<file path="src/rtl/operand_sequencer_if.sv">
// Nibble-stream input and result-return handshakes of the operand sequencer.
// The sequencer takes the slave side; the feeder/consumer takes the master side.
interface operand_sequencer_if;
    logic       in_valid;
    logic       in_ready;
    logic [3:0] in_data;
    logic       res_valid;
    logic       res_ready;
    logic [7:0] res_data;
    logic [1:0] res_mode;

    modport master (
        output in_valid, in_data, res_ready,
        input  in_ready, res_valid, res_data, res_mode
    );

    modport slave (
        input  in_valid, in_data, res_ready,
        output in_ready, res_valid, res_data, res_mode
    );
endinterface

</file>
<file path="src/rtl/operand_sequencer.sv">
// Assembles a header plus five operand nibbles into a parallel bundle for the
// arithmetic unit, waits SETTLE cycles, captures its result and returns it.
module operand_sequencer #(
    parameter logic [1:0] SYNC   = 2'b10,
    parameter int         SETTLE = 1,
    parameter int         CNT_W  = 8
) (
    input  logic             clk,
    input  logic             rst_n,
    operand_sequencer_if.slave bus,
    output logic [3:0]       a,
    output logic [3:0]       b,
    output logic [3:0]       c,
    output logic [3:0]       d,
    output logic [3:0]       e,
    output logic [1:0]       mode,
    input  logic [7:0]       y_in,
    output logic             busy,
    output logic [CNT_W-1:0] txn_count,
    output logic [CNT_W-1:0] err_count
);

    typedef enum logic [1:0] {IDLE, LOAD, EXEC, RESP} state_t;

    localparam logic [1:0] SETTLE_LAST = 2'(SETTLE - 1);

    state_t     state;
    state_t     next_state;
    logic [2:0] idx;
    logic [1:0] settle_cnt;
    logic       in_ready;
    logic       res_valid;
    logic       accept;
    logic [7:0] res_data;
    logic [1:0] res_mode;

    assign accept        = bus.in_valid && in_ready;
    assign busy          = (state != IDLE);
    assign bus.in_ready  = in_ready;
    assign bus.res_valid = res_valid;
    assign bus.res_data  = res_data;
    assign bus.res_mode  = res_mode;

    always_ff @(posedge clk or negedge rst_n) begin
        if (!rst_n) state <= IDLE;
        else        state <= next_state;
    end

    always_comb begin
        next_state = state;
        in_ready   = 1'b0;
        res_valid  = 1'b0;
        case (state)
            IDLE: begin
                in_ready = 1'b1;
                if (bus.in_valid && bus.in_data[3:2] == SYNC) next_state = LOAD;
            end
            LOAD: begin
                in_ready = 1'b1;
                if (bus.in_valid && idx == 3'd4) next_state = EXEC;
            end
            EXEC: begin
                if (settle_cnt == SETTLE_LAST) next_state = RESP;
            end
            RESP: begin
                res_valid = 1'b1;
                if (bus.res_ready) next_state = IDLE;
            end
            default: next_state = IDLE;
        endcase
    end

    // Bundle, capture and counter registers; operands only move on LOAD accepts.
    always_ff @(posedge clk or negedge rst_n) begin
        if (!rst_n) begin
            a          <= '0;
            b          <= '0;
            c          <= '0;
            d          <= '0;
            e          <= '0;
            mode       <= '0;
            idx        <= '0;
            settle_cnt <= '0;
            res_data   <= '0;
            res_mode   <= '0;
            txn_count  <= '0;
            err_count  <= '0;
        end else begin
            case (state)
                IDLE: begin
                    if (accept) begin
                        if (bus.in_data[3:2] == SYNC) begin
                            mode <= bus.in_data[1:0];
                            idx  <= '0;
                        end else begin
                            err_count <= err_count + 1'b1;
                        end
                    end
                end
                LOAD: begin
                    if (accept) begin
                        case (idx)
                            3'd0:    a <= bus.in_data;
                            3'd1:    b <= bus.in_data;
                            3'd2:    c <= bus.in_data;
                            3'd3:    d <= bus.in_data;
                            default: e <= bus.in_data;
                        endcase
                        idx        <= idx + 3'd1;
                        settle_cnt <= '0;
                    end
                end
                EXEC: begin
                    settle_cnt <= settle_cnt + 2'd1;
                    if (settle_cnt == SETTLE_LAST) begin
                        res_data <= y_in;
                        res_mode <= mode;
                    end
                end
                RESP: begin
                    if (bus.res_ready) txn_count <= txn_count + 1'b1;
                end
                default: ;
            endcase
        end
    end

endmodule

</file>
<file path="src/flat_wrapper.sv">
// flat-port wrapper written by rule: the top's interface ports become plain ports
module operand_sequencer_flat 
#(
    parameter logic [1:0] SYNC   = 2'b10,
    parameter int         SETTLE = 1,
    parameter int         CNT_W  = 8
)
  (clk, rst_n, a, b, c, d, e, mode, y_in, busy, txn_count, err_count, bus_in_valid, bus_in_data, bus_res_ready, bus_in_ready, bus_res_valid, bus_res_data, bus_res_mode);
  operand_sequencer_if bus_i ();
  input  logic clk;
  input  logic rst_n;
  output logic [3:0] a;
  output logic [3:0] b;
  output logic [3:0] c;
  output logic [3:0] d;
  output logic [3:0] e;
  output logic [1:0] mode;
  input  logic [7:0] y_in;
  output logic busy;
  output logic [CNT_W-1:0] txn_count;
  output logic [CNT_W-1:0] err_count;
  input wire logic [$bits(bus_i.in_valid)-1:0] bus_in_valid;
  input wire logic [$bits(bus_i.in_data)-1:0] bus_in_data;
  input wire logic [$bits(bus_i.res_ready)-1:0] bus_res_ready;
  output wire logic [$bits(bus_i.in_ready)-1:0] bus_in_ready;
  output wire logic [$bits(bus_i.res_valid)-1:0] bus_res_valid;
  output wire logic [$bits(bus_i.res_data)-1:0] bus_res_data;
  output wire logic [$bits(bus_i.res_mode)-1:0] bus_res_mode;
  assign bus_i.in_valid = bus_in_valid;
  assign bus_i.in_data = bus_in_data;
  assign bus_i.res_ready = bus_res_ready;
  assign bus_in_ready = bus_i.in_ready;
  assign bus_res_valid = bus_i.res_valid;
  assign bus_res_data = bus_i.res_data;
  assign bus_res_mode = bus_i.res_mode;
  operand_sequencer #(.SYNC(SYNC), .SETTLE(SETTLE), .CNT_W(CNT_W)) u_core (.clk(clk), .rst_n(rst_n), .bus(bus_i), .a(a), .b(b), .c(c), .d(d), .e(e), .mode(mode), .y_in(y_in), .busy(busy), .txn_count(txn_count), .err_count(err_count));
endmodule
</file>
<file path="config.mk">
export PLATFORM = ihp-sg13g2
export DESIGN_NAME = operand_sequencer_flat
export DESIGN_NICKNAME = d
export VERILOG_FILES = /design/src/rtl/operand_sequencer_if.sv /design/src/rtl/operand_sequencer.sv /design/src/flat_wrapper.sv
export SDC_FILE = /design/constraint.sdc
export NUM_CORES = 1
export LEC_CHECK = 0
export BUFFER_PORTS_ARGS = -buffer_cell sg13g2_buf_2
export CAP_MARGIN = 20
export CORE_MARGIN = 25
export CORE_UTILIZATION = 24
export DETAILED_ROUTE_END_ITERATION = 16
export GPL_TIMING_DRIVEN = 0
export HOLD_SLACK_MARGIN = 0.05
export SLEW_MARGIN = 20
export SYNTH_ARGS = -nofsm -noshare
export SYNTH_HDL_FRONTEND = slang
export SYNTH_SLANG_ARGS = --single-unit
</file>
<file path="constraint.sdc">
create_clock -name clk -period 1.7 [get_ports clk]
set_input_delay 0.085 -clock clk [delete_from_list [all_inputs] [get_ports clk]]
set_output_delay 0.085 -clock clk [all_outputs]
set_load 0.01 [all_outputs]
</file>
==> impl_metrics.json, run 1 <==
{
  "crit_buf_inv": 4,
  "path_max_fanout": 8,
  "hold_start": "bus_in_data[1]",
  "pwr-share-clk_pct": 10.9,
  "critPathMostFrequentCell": "buf_1",
  "vias_per_cell": 5.75,
  "drv_cap": 0,
  "postCtsHoldBufs": 8,
  "syn2layout_area_growth_pct": 22.4,
  "required_ps": 1820,
  "ys_ff_latch": 55,
  "critPathSlowestCell": "dfrbpq_1",
  "cts_tree": "done",
  "internal_power_mw": 3.30,
  "io_buffers": 65,
  "cp_slowest_stage_delay_ps": 270,
  "coreArea_um2": 17100,
  "synth_cell_types": 28,
  "fmax_mhz": 733,
  "grt_overflow_total": 0,
  "hold_slack_ps": 79.9,
  "crit_path_end_kind": "register",
  "drv_fanout": 0,
  "cts_root_buf": "buf_4",
  "ys.flop_type": "dfrbpq_1",
  "track_usage_pct": 3.63,
  "grt_pass1_vias": 1777,
  "design_area_um2": 5230,
  "cts_buffer_depth": 2,
  "num_tap_cells": 0,
  "power_frac_seq_pct": 61.6,
  "path_clk_slew_ps": 50,
  "first_pass_iters": 4,
  "hold_class": "in -> reg",
  "regToRegSetupSlack_ps": 340,
  "synth_fp_nets": 196,
  "cts_buffers": 9,
  "start_util_pct": 25.0,
  "cts_sinks": 55,
  "fin_util_pct": 30.6,
  "finalMaxSlewViolations": 0,
  "relSlewSlack_pct": 86.9,
  "holdPathEnd": "u_core.c[1]",
  "design.portCount": 67,
  "ant_nets": 0,
  "reg2reg_depth": 7,
  "path_cells": "buf_1 > buf_1 > nor2b_1 > nand2_1 > buf_2 > buf_1 > mux2_1",
  "final_nets": 294,
  "dp_cells": 259,
  "dpl-instance-area_um2": 4970,
  "ir_worst_vdd_uv": 5780,
  "leakagePower_nw": 770,
  "path_class": "reg -> reg",
  "avgSynthCellArea_um2": 23.7,
  "drt_iter0_drc": 70,
  "cp.arrival_ps": 1480,
  "vias": 1592,
  "rsz0062_at_grt": "false",
  "num_rows": 34,
  "drc_errors": 0,
  "cp-start-kind": "register",
  "antenna_cells": 0,
  "insertion_delay_ps": 230,
  "power_frac_comb_pct": 27.5,
  "switching_share_pct": 23.6,
  "grt_antenna_before_repair": 0,
  "grt_max_degree": 9,
  "hold_viol": 0,
  "routed-wl-metal4_um": 5,
  "cts_setup_buffers": 0,
  "powerDensity_nw_per_um2": 827,
  "p_sw_mw": 1.02,
  "tns_ps": 0,
  "period_share_pct": 80.3,
  "stdcell_count": 277,
  "dieArea_um2": 33700,
  "synth-seq-area-share_pct": 63.0,
  "wl_metal3_um": 4110,
  "synthesis.area_um2": 4270,
  "status": "finished, final reports clean",
  "reg2reg_from": "u_core.state[0]",
  "gp_congestion": 0.534,
  "yosysWarnings": 1,
  "wl_per_cell_um": 32.0,
  "syn_inst": 180,
  "worstMarginPinSlew_ps": 330,
  "die_h_um": 183,
  "yosysMostFrequentCell": "dfrbpq_1",
  "htreeDepth": 3,
  "die_w_um": 183,
  "cpLargestDelayFamily": "buffers and inverters",
  "ys_top_cells_by_count": "dfrbpq_1 (55), mux2_1 (32), nand2_1 (15), xnor2_1 (10)",
  "r2r-end": "u_core.bus.res_data[1]",
  "grt_pass1_wl_um": 13300,
  "finalSetupViolCount": 0,
  "finalWirelength_um": 8860,
  "cts-resized-gates": 0,
  "place_hpwl_um": 7060,
  "synthTopCellsByArea": "dfrbpq_1 (63%), mux2_1 (14%), xnor2_1 (3.4%), nand2_1 (2.5%), xor2_1 (2.0%)",
  "fin_worst_skew_ps": 6.38,
  "synth_top_area_share_pct": 63.0,
  "crit_path_start": "u_core.state[0]",
  "yosysTopAreaCell": "dfrbpq_1",
  "drt-metal2-wl_um": 4750,
  "layout_min_cycle_time_ps": 1360,
  "drive_gt1_share_pct": 30.0,
  "min_path_cells": 2
}
-- cell type report --
class                   instances  area, um2
fillers                      1113      11900
flip-flops and latches         55       2690
multi-input cells             112       1430
repair buffers                 87        822
clock buffers                   9        131
plain buffers                   7        109
inverters                       6       38.1
clock inverters                 1       5.44
-- kinds of logic after synthesis --
| logic type | synth area share, % |
|---|---|
| XOR/XNOR | 5.43 |
| buffers and inverters | 3.44 |
| multiplexers | 13.6 |
| AO/OA/AOI/OAI | 2.54 |
| flip-flops | 63.0 |
| AND/OR/NAND/NOR | 12.0 |
-- power by group through the flow --
stage / sequential (mW) / clock [mW] / combinational (mW)
finish: 2.66 / 0.472 / 1.19
global placement: 2.68 / 0 / 1.18
floorplan: 2.75 / 0 / 0.558
global route: 2.71 / 0.539 / 1.32
detailed placement: 2.69 / 0 / 1.22
CTS: 2.67 / 0.494 / 1.23
-- layout by cell type (no fill, tap or decap) --
cell	count
buf_2	67
dfrbpq_1	55
mux2_1	32
buf_1	17
nand2_1	15
xnor2_1	10
buf_4	9
dlygate4sd3_1	8
inv_1	6
o21ai_1	6
nand3_1	6
xor2_1	6
nor2_1	5
nor2b_1	5
and3_1	5
nand2b_1	4
nor3_1	3
nor4_2	2
nand3b_1	2
a22oi_1	2
nand4_1	2
a21oi_1	2
buf_16	1
inv_4	1
or2_2	1
buf_8	1
nor2b_2	1
nor4_1	1
and4_1	1
a221oi_1	1
-- state kept, by name, indices dropped and copies added (netlist names) --
| register | cells |
|---|---|
| u_core.state | 2 |
| u_core.err_count | 8 |
| u_core.idx | 3 |
| u_core.c | 4 |
| u_core.e | 4 |
| u_core.b | 4 |
| u_core.settle_cnt | 2 |
| u_core.d | 4 |
| u_core.bus.res_data | 8 |
| u_core.a | 4 |
| u_core.txn_count | 8 |
| u_core.mode | 2 |
| u_core.bus.res_mode | 2 |
-- how the worst max path moves through the flow --
stage	cells past startpoint	slack, ps	end
global placement	4	510	u_core.c[2]
finish	7	340	u_core.bus.res_data[1]
CTS	7	320	u_core.bus.res_data[2]
floorplan	5	710	u_core.d[0]
detailed placement	7	350	u_core.bus.res_data[2]
global route	5	230	u_core.c[2]
-- metrics by stage --
stage	setup WS, ps	power (mW)
after floorplan	712	3.31
after global placement	510	3.86
after detailed placement	348	3.91
after CTS	323	4.40
after global routing	232	4.57
final	335	4.33
-- metal layers --
metal,up-vias,track usage [%],part of all wire [%]
Metal1,858,-,-
Metal4,0,0,0.056
Metal3,4,5.93,46
Metal2,730,8.93,54
Metal5,-,0,0
No activity file was read; power rests on OpenSTA's default activity.
==> inputs of run 2 (changes only) <==
clock period = 1.34 ns   (was 1.7 ns; I/O delays follow)
==> run 2 against run 1 <==
Effect of this change:
- critical path depth fell by 1
- power rose by 27%
- register-to-register slack got worse by 240 ps
- worst setup slack got worse by 240 ps
- sequential share of layout area fell by 0.32 points
- largest power group unchanged
- design area rose by 0.62%
- die area did not move
- global-route usage barely moved
- critical endpoint is now u_core.d[1]
- via count rose by 0.82%
- first-iteration DRC count fell by 4.3%
- fmax rose by 10%
- clock skew barely moved
==> impl_metrics.json, run 2 (same netlist as run 1, synthesis figures left out) <==
{
  "status": "finished, final reports clean",
  "fmax_mhz": 806,
  "path_cells": "buf_16 > buf_1 > nor4_2 > and3_1 > buf_2 > mux2_1",
  "wl_per_cell_um": 32.0,
  "final_nets": 296,
  "cts_sinks": 55,
  "die_w_um": 183,
  "cp_slowest_stage_delay_ps": 230,
  "path_class": "reg -> reg",
  "internal_power_mw": 4.21,
  "power_frac_seq_pct": 61.4,
  "coreArea_um2": 17100,
  "multi_input_comb_area_um2": 1430,
  "design_area_um2": 5270,
  "regToRegSetupSlack_ps": 100,
  "reg2reg_from": "u_core.state[1]",
  "hold_class": "in -> reg",
  "most-common-layout-cells": "buf_2 (69), dfrbpq_1 (55), mux2_1 (32)",
  "place_hpwl_um": 7060,
  "finalMaxSlewViolations": 0,
  "largestRegisters": "u_core.bus.res_data x8, u_core.err_count x8, u_core.txn_count x8",
  "start_util_pct": 25.0,
  "p_sw_mw": 1.30,
  "relSlewSlack_pct": 89.9,
  "cts_buffers": 9,
  "min_path_cells": 2,
  "final_common_cell": "buf_2",
  "fin_worst_skew_ps": 6.18,
  "drv_fanout": 0,
  "fill_cells": 1108,
  "crit_path_end_kind": "register",
  "period_share_pct": 92.6,
  "drc_errors": 0,
  "r2r-end": "u_core.d[1]",
  "vias": 1605,
  "required_ps": 1460,
  "design.portCount": 67,
  "dieArea_um2": 33700,
  "worstMarginPinSlew_ps": 253,
  "tns_ps": 0,
  "first_pass_iters": 4,
  "seq_area_um2": 2690,
  "path_clk_slew_ps": 50,
  "cts_tree": "done",
  "path_max_fanout": 8,
  "critPathSlowestCell": "nor4_2",
  "rsz0062_at_grt": "false",
  "syn2layout_area_growth_pct": 23.2,
  "cts_root_buf": "buf_4",
  "leakagePower_nw": 769,
  "switching_share_pct": 23.6,
  "gp_congestion": 0.534,
  "htreeDepth": 3,
  "finalSetupViolCount": 0,
  "cp-start-kind": "register",
  "finalWirelength_um": 8930,
  "grt_pass1_wl_um": 13300,
  "holdPathEnd": "u_core.c[1]",
  "reg2reg_depth": 6,
  "ir_worst_vdd_uv": 7330,
  "layout_min_cycle_time_ps": 1240,
  "cts_buffer_depth": 2,
  "grt_max_degree": 9,
  "powerDensity_nw_per_um2": 1050,
  "grt_antenna_before_repair": 0,
  "hold_viol": 0,
  "drive_gt1_share_pct": 31.2,
  "power_frac_comb_pct": 27.7,
  "die_h_um": 183,
  "io_buffers": 65,
  "hold_slack_ps": 62.5,
  "vias_per_cell": 5.75,
  "num_rows": 34,
  "drv_cap": 0,
  "pwr-share-clk_pct": 10.8,
  "dpl-instance-area_um2": 4970,
  "ant_nets": 0,
  "antenna_cells": 0,
  "drt_iter0_drc": 67,
  "num_tap_cells": 0,
  "grt_overflow_total": 0,
  "hold_start": "bus_in_data[1]",
  "track_usage_pct": 3.65,
  "grt_pass1_vias": 1778,
  "cp.arrival_ps": 1360,
  "insertion_delay_ps": 230,
  "power.total_mw": 5.50
}
-- run 2: cell types whose count changed in the layout (fill, tap and decap cells not counted), sizes merged --
| cell | delta |
|---|---|
| buf | +2 |
-- run 2: worst max-delay path by stage --
stage / from / to / slack (ps) / cells past startpoint
2_1_floorplan: u_core.state[1] / u_core.d[0] / 350 / 5
3_3_place_gp: u_core.state[0] / u_core.c[2] / 150 / 4
3_5_place_dp: u_core.state[0] / u_core.bus.res_data[2] / -10 / 7
4_1_cts: u_core.state[1] / u_core.b[1] / 20 / 5
5_1_grt: u_core.state[1] / u_core.d[1] / 20 / 6
6_report: u_core.state[1] / u_core.d[1] / 100 / 6
-- run 2: metal layers --
metal   wire length (um)  track usage [%]  vias to the layer above
Metal3              4130             5.95                        4
Metal5                 0                0                        -
Metal1                 -                -                      861
Metal2              4800             8.98                      740
Metal4                 3                0                        0
-- run 2: cell type report --
class	count	share of cell area, %
clock inverter	1	0.103
multi-input combinational	112	27.2
timing repair buffer	89	16.2
inverter	6	0.724
clock buffer	9	2.48
buffer	7	2.07
sequential	55	51.2
-- run 2: critical path: cells and delay by family, from the launching register on --
| family | cells | cell delay [ps] |
|---|---|---|
| buffers and inverters | 3 | 340 |
| flip-flops | 1 | 220 |
| multiplexers | 1 | 170 |
| AND/OR/NAND/NOR | 2 | 400 |
-- run 2: metrics by stage --
| stage | util, % | std cells | setup slack, ps |
|---|---|---|---|
| after global routing | 30.8 | 279 | 19.8 |
| final | 30.8 | 279 | 98.8 |
| after detailed placement | 29.1 | 259 | -12.1 |
| after CTS | 30.7 | 278 | 17.2 |
| after global placement | 28.5 | 245 | 150 |
| after floorplan | - | 180 | 352 |
-- run 2: repair_timing --
item,4_1_cts,5_1_grt
setup endpoints to repair,12,12
pin swaps,1,1
hold buffers,8,0
gates resized for setup,1,1
setup buffers,1,1
hold endpoints to repair,8,0
-- run 2: power by group through the flow --
stage,sequential [mW],combinational [mW],clock [mW]
2_1_floorplan,3.49,0.708,0
3_3_place_gp,3.41,1.49,0
3_5_place_dp,3.42,1.55,0
4_1_cts,3.39,1.57,0.626
5_1_grt,3.44,1.69,0.684
6_report,3.38,1.53,0.597
==> inputs of run 3 (changes only) <==
CORE_ASPECT_RATIO = 0.75   (was default)
CTS_BUF_LIST = sg13g2_buf_4 sg13g2_buf_8 sg13g2_buf_16   (was default)
==> run 3 against run 2 <==
Effect of this change:
- critical endpoint is now u_core.d[0]
- fmax is 0.25% higher
- utilization fell by 0.88 points
- worst setup slack improved by 3.1 ps
- clock power increased by 49%
- first-iteration DRC count is 21% lower
- via count is 3.9% lower
- register-to-register slack hardly changed
==> impl_metrics.json, run 3 (same netlist as run 1, synthesis figures left out) <==
{
  "die_h_um": 166,
  "cp.arrival_ps": 1300,
  "path_cells": "buf_16 > buf_1 > nor4_2 > and3_1 > buf_2 > mux2_1",
  "period_share_pct": 92.4,
  "finalSetupViolCount": 0,
  "grt_pass1_vias": 1704,
  "dieArea_um2": 33800,
  "crit_path_end_kind": "register",
  "finalWirelength_um": 8660,
  "worstMarginPinSlew_ps": 238,
  "internal_power_mw": 4.45,
  "powerDensity_nw_per_um2": 1110,
  "drv_cap": 0,
  "relSlewSlack_pct": 90.5,
  "cts_tree": "done",
  "final_common_cell": "buf_2",
  "status": "finished, final reports clean",
  "pre_cts_slack_ps": 30.0,
  "tns_ps": 0,
  "vias": 1542,
  "p_sw_mw": 1.33,
  "vias_per_cell": 5.69,
  "fmax_mhz": 808,
  "wl_per_cell_um": 31.9,
  "power_frac_comb_pct": 26.2,
  "final_nets": 288,
  "hold_viol": 0,
  "path_class": "reg -> reg",
  "drt-metal2-wl_um": 4350,
  "syn2layout_area_growth_pct": 22.0,
  "cp_slowest_stage_delay_ps": 240,
  "required_ps": 1400,
  "cp-start-kind": "register",
  "track_usage_pct": 3.45,
  "path_max_fanout": 8,
  "drive_gt1_share_pct": 31.7,
  "ir_worst_vdd_uv": 5940,
  "num_tap_cells": 0,
  "num_rows": 30,
  "drc_errors": 0,
  "setup_ws_ps": 102,
  "routed-wl-metal4_um": 71,
  "grt_max_degree": 9,
  "insertion_delay_ps": 170,
  "wl_metal3_um": 4240,
  "htreeDepth": 3,
  "cpLargestDelayFamily": "simple AND/OR/NAND/NOR gates",
  "drv_fanout": 0,
  "gp_congestion": 0.529,
  "power.total_mw": 5.78,
  "grt_overflow_total": 0,
  "die_w_um": 204,
  "ant_nets": 0,
  "layout_min_cycle_time_ps": 1240,
  "critPathSlowestCell": "nor4_2",
  "crit_buf_inv": 3,
  "cts_sinks": 55,
  "cts_buffer_depth": 2,
  "antenna_cells": 0,
  "first_pass_iters": 4,
  "pwr-share-clk_pct": 15.3,
  "postCtsHoldBufs": 0,
  "cts_buffers": 9,
  "path_clk_slew_ps": 30,
  "place_hpwl_um": 6910,
  "hold_class": "in -> reg",
  "finalMaxSlewViolations": 0,
  "design.portCount": 67,
  "most-common-layout-cells": "buf_2 (68), dfrbpq_1 (55), mux2_1 (32)",
  "dp_cells": 259,
  "fin_worst_skew_ps": 2.98,
  "grt_pass1_wl_um": 12500,
  "coreArea_um2": 17400,
  "rsz0062_at_grt": "false",
  "drt_iter0_drc": 53,
  "grt_antenna_before_repair": 0,
  "leakagePower_nw": 791,
  "io_buffers": 65,
  "start_util_pct": 24.5,
  "largestRegisters": "u_core.bus.res_data x8, u_core.err_count x8, u_core.txn_count x8",
  "switching_share_pct": 23.1,
  "cts_root_buf": "buf_8",
  "stdcell_count": 271,
  "power_frac_seq_pct": 58.5
}
run 3: changes by cell type in the layout (fill, tap and decap cells not counted), sizes merged:
cell	delta
dlygate4sd3	-8
run 3: layout make-up:
type,count,area (um2)
buffer,7,109
clock buffer,9,212
clock inverter,1,5.44
fill,1156,12200
inverter,6,38.1
multi-input combinational,112,1430
sequential,55,2690
timing repair buffer,81,722
run 3: path summary, 6_finish.rpt:
kind / start / endpoint / slack [ps] / cells after the start
worst min-delay path: y_in[1] / u_core.bus.res_data[1] / 90 / 2
worst min register to register: u_core.txn_count[7] / u_core.txn_count[7] / 280 / 1
min in group asynchronous: rst_n / u_core.bus.res_mode[1] / 290 / 2
max in group asynchronous: rst_n / u_core.e[3] / 480 / 4
worst max-delay path: u_core.state[1] / u_core.d[0] / 100 / 6
worst max register to register: u_core.state[1] / u_core.d[0] / 100 / 6
run 3: power by group through the flow:
stage               clock network [mW]  logic (mW)  registers, mW
global route                     0.971        1.66           3.45
detailed placement                   0        1.53           3.42
floorplan                            0       0.708           3.49
global placement                     0        1.49           3.41
CTS                              0.920        1.54           3.40
finish                           0.887        1.51           3.38
run 3: per-stage QoR:
stage	utilization (%)	hold WS [ps]	cell area [um2]
after floorplan	-	164	4270
after global placement	27.9	266	4860
after detailed placement	28.5	264	4970
after CTS	29.8	79.3	5180
after global routing	29.9	70.9	5210
final	29.9	90.4	5210
run 3: worst register-to-register path: cells and delay by family, from the launching register on:
kind | cells | stage delay (ps)
flip-flops | 1 | 210
multiplexers | 1 | 170
buffers and inverters | 3 | 330
AND/OR/NAND/NOR | 2 | 410
run 3: metal layers:
metal	vias to the layer above	track usage [%]	part of all wire, %
Metal5	-	0	0
Metal1	840	-	-
Metal3	17	6.10	49
Metal2	685	7.90	50
Metal4	0	0	0.82
run 3: repair_timing:
item                                    CTS  global route
setup buffers                             0             2
resized for setup                         0             1
hold endpoints to repair                  0             0
endpoints found under the setup margin    0            16
